<file path="src/rtl/intc_multimode.sv">
// Multi-mode interrupt controller on the 5-bit/8-bit CSR bus.
// Each source has an enable, a pending bit, an edge/level trigger with polarity, and an optional synchronizer.

module intc_mm_chan #(
  parameter int SYNC_STAGES = 2
) (
  input  logic clk,
  input  logic rst,
  input  logic armed,
  input  logic src,
  input  logic typ,
  input  logic pol,
  input  logic mode_chg,
  input  logic w1c,
  output logic ip
);
  logic s, prev_q, prev_d, ip_q, ip_d, edge_hit;

  if (SYNC_STAGES > 0) begin : g_sync
    logic [SYNC_STAGES-1:0] sync_q, sync_d;
    always_comb sync_d = (sync_q << 1) | SYNC_STAGES'(src);
    always_ff @(posedge clk) begin
      if (rst) sync_q <= '0;
      else     sync_q <= sync_d;
    end
    assign s = sync_q[SYNC_STAGES-1];
  end else begin : g_nosync
    assign s = src;
  end

  // prev always tracks s, so neither arming nor a mode change can fake an edge
  always_comb begin
    prev_d   = s;
    edge_hit = armed & (pol ? (s & ~prev_q) : (~s & prev_q));
    ip_d     = ip_q;
    if (mode_chg)      ip_d = 1'b0;
    else if (!typ)     ip_d = armed & (s == pol);
    else if (edge_hit) ip_d = 1'b1;
    else if (w1c)      ip_d = 1'b0;
  end

  always_ff @(posedge clk) begin
    if (rst) begin
      prev_q <= 1'b0;
      ip_q   <= 1'b0;
    end else begin
      prev_q <= prev_d;
      ip_q   <= ip_d;
    end
  end

  assign ip = ip_q;
endmodule

module intc_multimode #(
  parameter logic [4:0]          BASE_ADDR   = 5'h1c,
  parameter int                  NUM_INTS    = 7,
  parameter int                  SYNC_STAGES = 2,
  parameter logic [NUM_INTS-1:0] DFL_TYPE    = '1,
  parameter logic [NUM_INTS-1:0] DFL_POL     = '0,
  parameter logic [NUM_INTS-1:0] DFL_IE      = '0
) (
  input  logic                clk,
  input  logic                rst,
  input  logic [4:0]          csr_a,
  input  logic [7:0]          csr_di,
  input  logic                csr_we,
  output logic [7:0]          csr_do,
  input  logic [NUM_INTS-1:0] int_in,
  output logic                irq
);
  localparam int NB = (NUM_INTS + 7) / 8;
  localparam int NW = NB * 8;
  localparam logic [NW-1:0] VALID = NW'({NUM_INTS{1'b1}});

  logic [5:0]    off;
  logic          hit;
  logic [NW-1:0] ie_q, ie_d, type_q, type_d, pol_q, pol_d;
  logic [NW-1:0] ip, w1c, mode_chg;
  logic          armed_q, armed_d, irq_q, irq_d;

  // Reads reflect pre-write state; unimplemented bits are masked on both paths
  always_comb begin
    off    = {1'b0, csr_a} - {1'b0, BASE_ADDR};
    hit    = (csr_a >= BASE_ADDR) && (off < 6'(4 * NB));
    csr_do = 8'h00;
    ie_d   = ie_q;
    type_d = type_q;
    pol_d  = pol_q;
    w1c    = '0;
    for (int b = 0; b < NB; b++) begin
      if (hit && off[5:2] == 4'(b)) begin
        case (off[1:0])
          2'd0: begin
            csr_do = ie_q[8*b +: 8];
            if (csr_we) ie_d[8*b +: 8] = csr_di;
          end
          2'd1: begin
            csr_do = ip[8*b +: 8];
            if (csr_we) w1c[8*b +: 8] = csr_di;
          end
          2'd2: begin
            csr_do = type_q[8*b +: 8];
            if (csr_we) type_d[8*b +: 8] = csr_di;
          end
          default: begin
            csr_do = pol_q[8*b +: 8];
            if (csr_we) pol_d[8*b +: 8] = csr_di;
          end
        endcase
      end
    end
    ie_d     = ie_d & VALID;
    type_d   = type_d & VALID;
    pol_d    = pol_d & VALID;
    w1c      = w1c & VALID;
    mode_chg = (type_d ^ type_q) | (pol_d ^ pol_q);
    armed_d  = 1'b1;
    irq_d    = |(ip & ie_q);
  end

  always_ff @(posedge clk) begin
    if (rst) begin
      ie_q    <= NW'(DFL_IE);
      type_q  <= NW'(DFL_TYPE);
      pol_q   <= NW'(DFL_POL);
      armed_q <= 1'b0;
      irq_q   <= 1'b0;
    end else begin
      ie_q    <= ie_d;
      type_q  <= type_d;
      pol_q   <= pol_d;
      armed_q <= armed_d;
      irq_q   <= irq_d;
    end
  end

  for (genvar n = 0; n < NW; n++) begin : g_ch
    if (n < NUM_INTS) begin : g_src
      intc_mm_chan #(.SYNC_STAGES(SYNC_STAGES)) u_ch (
        .clk      (clk),
        .rst      (rst),
        .armed    (armed_q),
        .src      (int_in[n]),
        .typ      (type_q[n]),
        .pol      (pol_q[n]),
        .mode_chg (mode_chg[n]),
        .w1c      (w1c[n]),
        .ip       (ip[n])
      );
    end else begin : g_pad
      assign ip[n] = 1'b0;
    end
  end

  assign irq = irq_q;
endmodule
</file>
<file path="config.mk">
export PLATFORM = asap7
export DESIGN_NAME = intc_multimode
export DESIGN_NICKNAME = d
export VERILOG_FILES = /design/src/rtl/intc_multimode.sv
export SDC_FILE = /design/constraint.sdc
export NUM_CORES = 1
export LEC_CHECK = 0
export ABC_AREA = 0
export BUFFER_PORTS_ARGS = -buffer_cell BUFx2_ASAP7_75t_R
export CELL_PAD_IN_SITES_DETAIL_PLACEMENT = 0
export CELL_PAD_IN_SITES_GLOBAL_PLACEMENT = 2
export CORE_MARGIN = 2.5
export CORE_UTILIZATION = 42
export CORNER = BC
export DETAILED_ROUTE_END_ITERATION = 12
export GPL_TIMING_DRIVEN = 0
export PLACE_DENSITY = 0.9
export SYNTH_ARGS = -nofsm -noshare
export SYNTH_HDL_FRONTEND = slang
export SYNTH_SLANG_ARGS = --single-unit
</file>
<file path="constraint.sdc">
# times in ps, capacitances in fF
create_clock -name clk -period 235 [get_ports clk]
set_input_delay 47 -clock clk [delete_from_list [all_inputs] [get_ports clk]]
set_output_delay 47 -clock clk [all_outputs]
set_load 1 [all_outputs]
</file>
=== Word-level counts from Yosys, hierarchy flattened ===
Cells that the tools add are included.

* Register bits: 51
* Bits in latches: 0
* Bits in writable memories: 0
* Memory bits (read-only): 0
* Input port bits: 23
* Output and inout port bits: 9
* Logic and storage cells: 152
* Memories: 0

* $add $sub $neg: 1
* Multiply operators: 0
* Div/mod/pow operators: 0
* Magnitude comparators: 2
* Equality and inequality tests: 16
* Shift operators: 0
* Multiplexer cells: 40
* Bitwise logic cells: 53
* Reduce and logical (&&, ||, !) cells: 14

{| class="wikitable"
|+ Operators by type and width
! cell !! count
|-
| 7-bit 2-to-1 mux || 9
|-
| 1-bit 2-to-1 mux || 29
|-
| 1-bit AND || 28
|-
| 3-bit by 1-bit != test with 1-bit output, second input constant || 7
|-
| 7-bit case mux with 3 select lines || 1
|-
| 1-bit inverter || 14
|-
| 2-bit by 1-bit OR with 2-bit output || 7
|-
| 2-bit OR reduction || 7
|-
| 7-bit bitwise XOR || 2
|-
| 8-bit 2-to-1 mux || 1
|-
| 8-bit OR reduction || 1
|-
| 7-bit AND || 1
|-
| 1-bit equality test || 7
|-
| 7-bit OR || 1
|-
| 6-bit by 3-bit < comparator with 1-bit output, second input constant || 1
|-
| 5-bit by 5-bit subtractor with 6-bit output, second input constant || 1
|-
| 5-bit greater-or-equal comparator, second input constant || 1
|-
| 4-bit logical NOT || 1
|-
| 3-bit AND reduction || 1
|-
| 3-bit OR reduction || 1
|-
| 2-bit by 1-bit equality test with 1-bit output, second input constant || 1
|-
| 2-bit equality test, second input constant || 1
|-
| 1-bit logical AND || 2
|-
| 2-bit logical NOT || 1
|}

=== Depth between registers and ports, before layout ===
Gate-level depths: netlist of the first run.

* Depth after elaboration: 8
* Gate-level depth with buffers: 6
* Mapped depth without buffers: 5

=== Cells and area by module ===
Synthesis of the first run repeated with hierarchy kept, for this count alone.

* Cell total of the unflattened synthesis: 343
* Area, all modules: 41.626 um^2

{| class="wikitable"
|+ By module, submodules not included
! module !! instances !! cells an instance !! area an instance (um^2) !! sequential area each (um^2)
|-
| intc_multimode || 1 || 217 || 25.705 || 6.707
|-
| intc_mm_chan || 7 || 18 || 2.274 || 1.166
|}

=== Worst setup path before layout of the first run ===
Ideal clock, no wire load.

* Path kind: input port to output port
* Start point: input csr_a[0]
* End point: output csr_do[4]
* Data arrival time: 141.2 ps
* Data required time: 188.0 ps
* Setup slack: 46.8 ps
* Stages: 4
* Path buffers: 2
* Cells stage by stage: BUFx2 > BUFx2 > OA211x2 > OA21x2

* Word-level cells in the longest chain between the ends: 5

{| class="wikitable"
|+ Ends and longest elaborated chain
! what !! RTL line !! source
|-
| from (decl) || 65 || <nowiki>input logic [4:0] csr_a,</nowiki>
|-
| 5-bit by 5-bit subtractor with 6-bit output || 84 || <nowiki>off = {1'b0, csr_a} - {1'b0, BASE_ADDR};</nowiki>
|-
| 6-bit by 3-bit < comparator with 1-bit output || 85 || <nowiki>hit = (csr_a >= BASE_ADDR) && (off < 6'(4 * NB));</nowiki>
|-
| 1-bit logical AND || 85 ||
|-
| 1-bit logical AND || 92 || <nowiki>if (hit && off[5:2] == 4'(b)) begin</nowiki>
|-
| 8-bit 2-to-1 mux * || 92 ||
|-
| to (decl) || 68 || <nowiki>output logic [7:0] csr_do,</nowiki>
|}

Every way passes the cells marked *; elsewhere a longest branch is shown, timed or not.

=== Worst setup path after layout of the first run ===
Same ends and word-level chain as after synthesis.

==> impl_metrics.env, run 1 <==
export IMPL_die_area_um2=213.1
export IMPL_cts_buffers=5
export IMPL_fin_util=0.4937
export IMPL_place_gp_congestion=0.5514
export IMPL_yosys_area_share_xor_xnor=0.05803
export IMPL_die_w_um=14.60
export IMPL_clockBufferDepth=2
export IMPL_rsz0062_at_grt="false"
export IMPL_p_per_area_nw_per_um2=13670
export IMPL_syn_nets=325
export IMPL_synth_adder_area_share=0
export IMPL_postCtsSetupRepairBufs=0
export IMPL_whs_path_depth=2
export IMPL_grt_overflow=0
export IMPL_synth_comb_area_leader="simple AND/OR/NAND/NOR gates"
export IMPL_crit_chain="BUFx2 -> BUFx2 -> OA211x2 -> OA21x2 -> BUFx2"
export IMPL_cts_sinks=51
export IMPL_vias_per_cell=7.040
export IMPL_slowest_delay_ps=42
export IMPL_dr_first_iter_drc_count=80
export IMPL_ant_nets=0
export IMPL_first_pass_iters=2
export IMPL_drv_cap=0
export IMPL_async_reset_ff_frac=0
export IMPL_ys_flop_type="DFFHQNx1"
export IMPL_critPathMaxFanout=19
export IMPL_synthSimpleGateAreaFrac=0.2427
export IMPL_r2r_slack_ps=56
export IMPL_path_common_cell="BUFx2"
export IMPL_vias=2851
export IMPL_cts_hold_buf=0
export IMPL_ys_seq_area_frac=0.3843
export IMPL_rows=34
export IMPL_finalCriticalPeriod_ps=220.6
export IMPL_synth_cells=302
export IMPL_syn_to_final_growth_pct=11.95
export IMPL_drc=0
export IMPL_clk_pin_slew_ps=34
export IMPL_slowest_stage="OA211x2"
export IMPL_crit_family="buffers and inverters"
export IMPL_synth_compound_area_frac=0.2427
export IMPL_irDropWorstVdd_mv=2.778
export IMPL_grt_use_total=0.05046
export IMPL_root_buffer="BUFx2"
export IMPL_period_share=0.9385
export IMPL_slew_violations=0
export IMPL_cts_resized=0
export IMPL_power_uw=592.2
export IMPL_diodes=0
export IMPL_fp_dieH_um=14.60
export IMPL_clk_latency_ps=42
export IMPL_ys_warnings_count=1
export IMPL_finalWirelength_um=895
export IMPL_start_util=0.4410
export IMPL_required_ps=188
export IMPL_critical_path_buf_inv_count=3
export IMPL_cts_tree="done"
export IMPL_max_freq_mhz=4534
export IMPL_r2r_end="g_ch[1].g_src.u_ch.ip"
export IMPL_status="finished, final reports clean"
export IMPL_num_io_pins=32
export IMPL_core_um2=87.74
export IMPL_h_tree_depth=2
export IMPL_final_fill_count=502
export IMPL_portBuffers=29
export IMPL_setup_viol=0
export IMPL_startpoint_type="input port"
export IMPL_critPathKind="in2out"
export IMPL_synthesis_area_um2=38.70
export IMPL_hold_viol_final=0
export IMPL_syn_avg_cell_area_um2=0.1281
export IMPL_reg2reg_depth=5
export IMPL_arrival_ps=174
export IMPL_maxSlewHeadroom=0.7855
export IMPL_endpoint_kind="output pin"
export IMPL_tightest_slew_ps=68.63
export IMPL_rr_startpoint="armed_q"
export IMPL_hold_path_class="in2reg"
export IMPL_setup_tns_ps=0
export IMPL_p_leak_uw=0.02768
export IMPL_synth_seq_cells=51
export IMPL_dp_final_hpwl_um=636.2
export IMPL_drive_above_1_share=0.3828
export IMPL_grt_pass1_vias=2515
export IMPL_wl_per_cell_um=2.210
export IMPL_hold_path_endpoint="g_ch[5].g_src.u_ch.g_sync.sync_q[0]"
export IMPL_fin_skew_ps=3.550
export IMPL_grt_pass1_wl_um=1345
export IMPL_min_from="int_in[5]"
export IMPL_grt_max_degree=15
export IMPL_nets=359
export IMPL_synth_cell_type_count=31
## per-stage QoR
step	setup WS (ps)	hold slack, ps	cells	area (um^2)
6_report	14.44	12.48	405	43.32
3_5_place_dp	1.005	33.10	399	42.79
3_3_place_gp	0.1571	32.90	399	42.79
5_1_grt	8.472	10.05	405	43.32
2_1_floorplan	46.80	32.78	302	38.70
4_1_cts	0.8920	12.06	407	43.46
## metal layers
layer / share of wire / vias to the layer above / GRT usage / wire [um]
M4: 0.092 / 22 / 0.01687 / 82
M1: - / 1116 / - / -
M5: 0.027 / 0 / 0.01321 / 24
M2: 0.43 / 1579 / 0.1184 / 385
M7: 0 / - / 0 / 0
M3: 0.45 / 134 / 0.09590 / 402
M6: 0 / 0 / 0 / 0
## flip-flops by register name, indices dropped and copies added (netlist names)
register                       count
armed_q                            1
g_ch.g_src.u_ch.g_sync.sync_q     14
g_ch.g_src.u_ch.ip                 7
g_ch.g_src.u_ch.prev_q             7
ie_q                               7
irq                                1
pol_q                              7
type_q                             7
## synthesized netlist by cell type (2+ instances only)
library cell	count	area, um^2
DFFHQNx1	51	14.87
OA211x2	36	4.199
INVx1	32	1.400
NOR2x1	31	2.712
AO21x1	25	2.187
NAND2x1	20	1.750
AND3x1	16	1.400
BUFx2	13	0.9477
OA21x2	12	1.225
XOR2x2	11	1.764
AND2x2	7	0.6124
OR3x1	7	0.6124
AND4x1	6	0.6124
OR4x1	6	0.6124
AOI22x1	4	0.5832
OAI21x1	3	0.3499
OR5x1	3	0.3499
XNOR2x2	3	0.4811
AND4x2	2	0.2333
AOI21x1	2	0.2333
OA22x2	2	0.2916
## power by group
part           total (uW)  internal [uW]  switching (uW)  leakage [uW]
clock                 158           54.9             103      0.000435
combinational        90.1           45.2            44.9        0.0192
sequential            344            335            9.18       0.00805
## cell families (layout without fill, tap and decap cells)
family	count (synthesis)	count (layout)
other cells	1	1
simple gates	101	101
buf+inv	49	84
xor+xnor	14	14
compound gates	86	86
flops	51	51
## worst max path at each step
stage,depth (start not counted),startpoint,slack [ps],end
after floorplan,4,csr_a[0],47,csr_do[4]
after global placement,6,csr_a[0],0.2,csr_do[4]
after detailed placement,6,csr_a[0],1,csr_do[4]
after CTS,6,csr_a[0],0.9,csr_do[4]
after global routing,5,csr_a[0],8,csr_do[4]
final,5,csr_a[0],14,csr_do[4]
## layout make-up
cell class | instances | area, um^2 | area share
repair buffers | 29 | 2.114 | 0.04881
flip-flops and latches | 51 | 14.87 | 0.3433
tie cells | 1 | 0.04374 | 0.001010
well taps | 68 | 1.983 | 0.04578
inverters | 33 | 1.458 | 0.03366
clock buffers | 8 | 0.6707 | 0.01548
multi-input cells | 201 | 21.02 | 0.4854
plain buffers | 14 | 1.152 | 0.02659
## worst reg2reg max path, delay by kind of cell, from the launching register on
kind	cells	stage delay (ps)
buf+inv	1	34
flops	1	52
compound gates	2	27
simple gates	2	58
## layout by cell type, fill, tap and decap left out
cell	Yosys	final
INVx1	32	32
AND2x2	7	7
INVx2	1	1
AND4x1	6	6
DFFHQNx1	51	51
XNOR2x2	3	3
OR4x1	6	6
OA211x2	36	36
OA22x2	2	2
BUFx6f	1	1
AND3x4	1	1
OR3x1	7	7
BUFx4f	1	3
TIELOx1	1	1
BUFx2	13	46
AND3x1	16	16
AO221x1	1	1
AOI21x1	2	2
XOR2x2	11	11
OAI21x1	3	3
BUFx3	1	1
OA222x2	1	1
AND2x4	1	1
OA21x2	12	12
NAND2x1	20	20
NOR2x2	1	1
AND4x2	2	2
NOR2x1	31	31
OR5x1	3	3
AOI22x1	4	4
AO21x1	25	25
Note: power is estimated with default switching activity, not from simulation.
==> inputs of run 2 (changes only) <==
ABC_AREA = 1   (was 0)
ABC_CLOCK_PERIOD_IN_PS = 235   (was default)
==> run 2 against run 1 <==
Against the previous run: sequential share of layout area down 6.1 points; clock power up 24%; non-clock buffer count up 5; final area up 22%; area after synthesis up 24%; critical path depth up 2; die area up 16%.
==> impl_metrics.env, run 2 <==
export IMPL_synth_most_common_cell="NOR2x1"
export IMPL_die_w_um=15.71
export IMPL_grt_pass1_vias=2973
export IMPL_p_sw_uw=177.6
export IMPL_fp_dieH_um=15.71
export IMPL_p_per_area_nw_per_um2=12150
export IMPL_place_gp_congestion=0.5554
export IMPL_critPathMaxFanout=10
export IMPL_root_buffer="BUFx4"
export IMPL_netlist_area_leader_share=0.3087
export IMPL_first_pass_iters=2
export IMPL_start_util=0.4414
export IMPL_setup_tns_ps=0
export IMPL_vias=3174
export IMPL_nets=451
export IMPL_ys_flop_type="DFFHQNx1"
export IMPL_ant_nets=0
export IMPL_grt_max_degree=15
export IMPL_maxSlewHeadroom=0.7398
export IMPL_mostFrequentLayoutCell="NOR2x1"
export IMPL_r2r_slack_ps=88
export IMPL_cts_tree="done"
export IMPL_final_cell_mix="66 x NOR2x1, 58 x INVx1, 54 x AOI21x1, 51 x DFFHQNx1, 44 x BUFx2"
export IMPL_period_share=0.9792
export IMPL_rr_startpoint="armed_q"
export IMPL_portBuffers=20
export IMPL_cts_buffers=5
export IMPL_tightest_slew_ps=83.28
export IMPL_dp_final_hpwl_um=723.4
export IMPL_synthesis_area_um2=48.17
export IMPL_num_io_pins=32
export IMPL_yosys_top_cells_area="DFFHQNx1 31%, AOI21x1 13%, NOR2x1 12%, NAND2x1 7.3%, INVx1 5.3%"
export IMPL_rsz0062_at_grt="false"
export IMPL_yosys_area_top_type="DFFHQNx1"
export IMPL_timing_hold_ws_ps=10.55
export IMPL_arrival_ps=183
export IMPL_vias_per_cell=6.285
export IMPL_internal_power_uw=462.9
export IMPL_startpoint_type="input port"
export IMPL_cts_resized=0
export IMPL_syn_avg_cell_area_um2=0.1201
export IMPL_hold_viol_final=0
export IMPL_power_uw=640.5
export IMPL_setup_viol=0
export IMPL_finalWirelength_um=982
export IMPL_finalCriticalPeriod_ps=230.1
export IMPL_grt_use_total=0.04903
export IMPL_die_area_um2=246.8
export IMPL_cp_endpoint="csr_do[4]"
export IMPL_p_sw_frac=0.2772
export IMPL_synth_seq_cells=51
export IMPL_diodes=0
export IMPL_max_freq_mhz=4346
export IMPL_h_tree_depth=2
export IMPL_p_leak_uw=0.03193
export IMPL_hold_path_class="in2reg"
export IMPL_required_ps=188
export IMPL_power_frac_seq=0.536
export IMPL_grt_overflow=0
export IMPL_syn_nets=424
export IMPL_clk_latency_ps=45
export IMPL_postCtsSetupRepairBufs=0
export IMPL_drc=0
export IMPL_r2r_end="g_ch[0].g_src.u_ch.ip"
export IMPL_drv_cap=0
export IMPL_clockBufferDepth=2
export IMPL_syn_to_final_growth_pct=9.474
export IMPL_grt_pass1_wl_um=1533
export IMPL_ys_warnings_count=1
export IMPL_combPwrFrac=0.158
export IMPL_cts_hold_buf=0
export IMPL_fin_skew_ps=3.826
export IMPL_dr_first_iter_drc_count=37
export IMPL_clock_power_share=0.305
export IMPL_synth_cells=401
export IMPL_synth_cell_type_count=25
export IMPL_drive_above_1_share=0.2284
export IMPL_synth_common_cells="66 x NOR2x1, 58 x INVx1, 54 x AOI21x1"
export IMPL_largest_register_ffs=14
export IMPL_rows=38
export IMPL_ys_seq_area_frac=0.3087
export IMPL_critPathKind="in2out"
export IMPL_clk_pin_slew_ps=23
export IMPL_async_reset_ff_frac=0
export IMPL_cts_sinks=51
export IMPL_regMostFlops="g_ch.g_src.u_ch.g_sync.sync_q"
export IMPL_endpoint_kind="output pin"
export IMPL_status="finished, final reports clean"
export IMPL_slew_violations=0
export IMPL_reg2reg_depth=7
export IMPL_core_um2=109.1
export IMPL_irDropWorstVdd_mv=2.976
export IMPL_setup_worst_path_start="csr_a[1]"
export IMPL_wl_per_cell_um=1.945
-- run 2: worst max-delay path, stage by stage --
cell    delay, ps
BUFx2          17
INVx3           9
AND2x2         23
BUFx2          27
AO22x1         25
OA21x2         17
BUFx2          14
-- run 2: how the worst min path moves through the flow --
stage	from	endpoint	depth (start not counted)
after floorplan	g_ch[0].g_src.u_ch.g_sync.sync_q[0]	g_ch[0].g_src.u_ch.g_sync.sync_q[1]	1
after global placement	g_ch[2].g_src.u_ch.g_sync.sync_q[0]	g_ch[2].g_src.u_ch.g_sync.sync_q[1]	1
after detailed placement	g_ch[0].g_src.u_ch.g_sync.sync_q[0]	g_ch[0].g_src.u_ch.g_sync.sync_q[1]	1
after CTS	int_in[5]	g_ch[5].g_src.u_ch.g_sync.sync_q[0]	2
after global routing	int_in[2]	g_ch[2].g_src.u_ch.g_sync.sync_q[0]	2
final	int_in[2]	g_ch[2].g_src.u_ch.g_sync.sync_q[0]	2
-- run 2: final cells by class --
| cell class | count | area, um^2 |
|---|---|---|
| flip-flops and latches | 51 | 14.87 |
| repair buffers | 20 | 1.458 |
| clock buffers | 8 | 0.8894 |
| fillers | 630 | 56.41 |
| tie cells | 1 | 0.04374 |
| plain buffers | 28 | 2.479 |
| well taps | 76 | 2.216 |
| multi-input cells | 262 | 28.17 |
| inverters | 59 | 2.610 |
-- run 2: through the flow --
stage                     utilization  setup slack [ps]  cell area, um^2  cells
after floorplan                     -             46.87            48.17    401
after global placement         0.4750             5.634            51.85    497
after detailed placement       0.4750             6.945            51.85    497
after CTS                      0.4832             6.468            52.74    505
after global routing           0.4832             2.278            52.74    505
final                          0.4832             4.882            52.74    505
-- run 2: cell families after synthesis --
group,Yosys count,share of synthesized area
AO/OA/AOI/OAI,119,0.2939
other,1,0.0009080
AND/OR/NAND/NOR,143,0.2909
flip-flops,51,0.3087
buffers and inverters,87,0.1056
-- run 2: power groups by stage --
stage	Sequential, uW	Clock, uW	Combinational, uW
after detailed placement	357	0	102
after global placement	357	0	101
final	343	196	102
after CTS	344	202	102
after global routing	344	210	107
after floorplan	356	0	84.5
-- run 2: routing by layer --
| layer | wire length (um) | vias up | global-route usage |
|---|---|---|---|
| M1 | - | 1325 | - |
| M2 | 454 | 1705 | 0.1212 |
| M3 | 432 | 123 | 0.08895 |
| M4 | 67 | 21 | 0.01384 |
| M5 | 27 | 0 | 0.01425 |
| M6 | 0 | 0 | 0 |
| M7 | 0 | - | 0 |
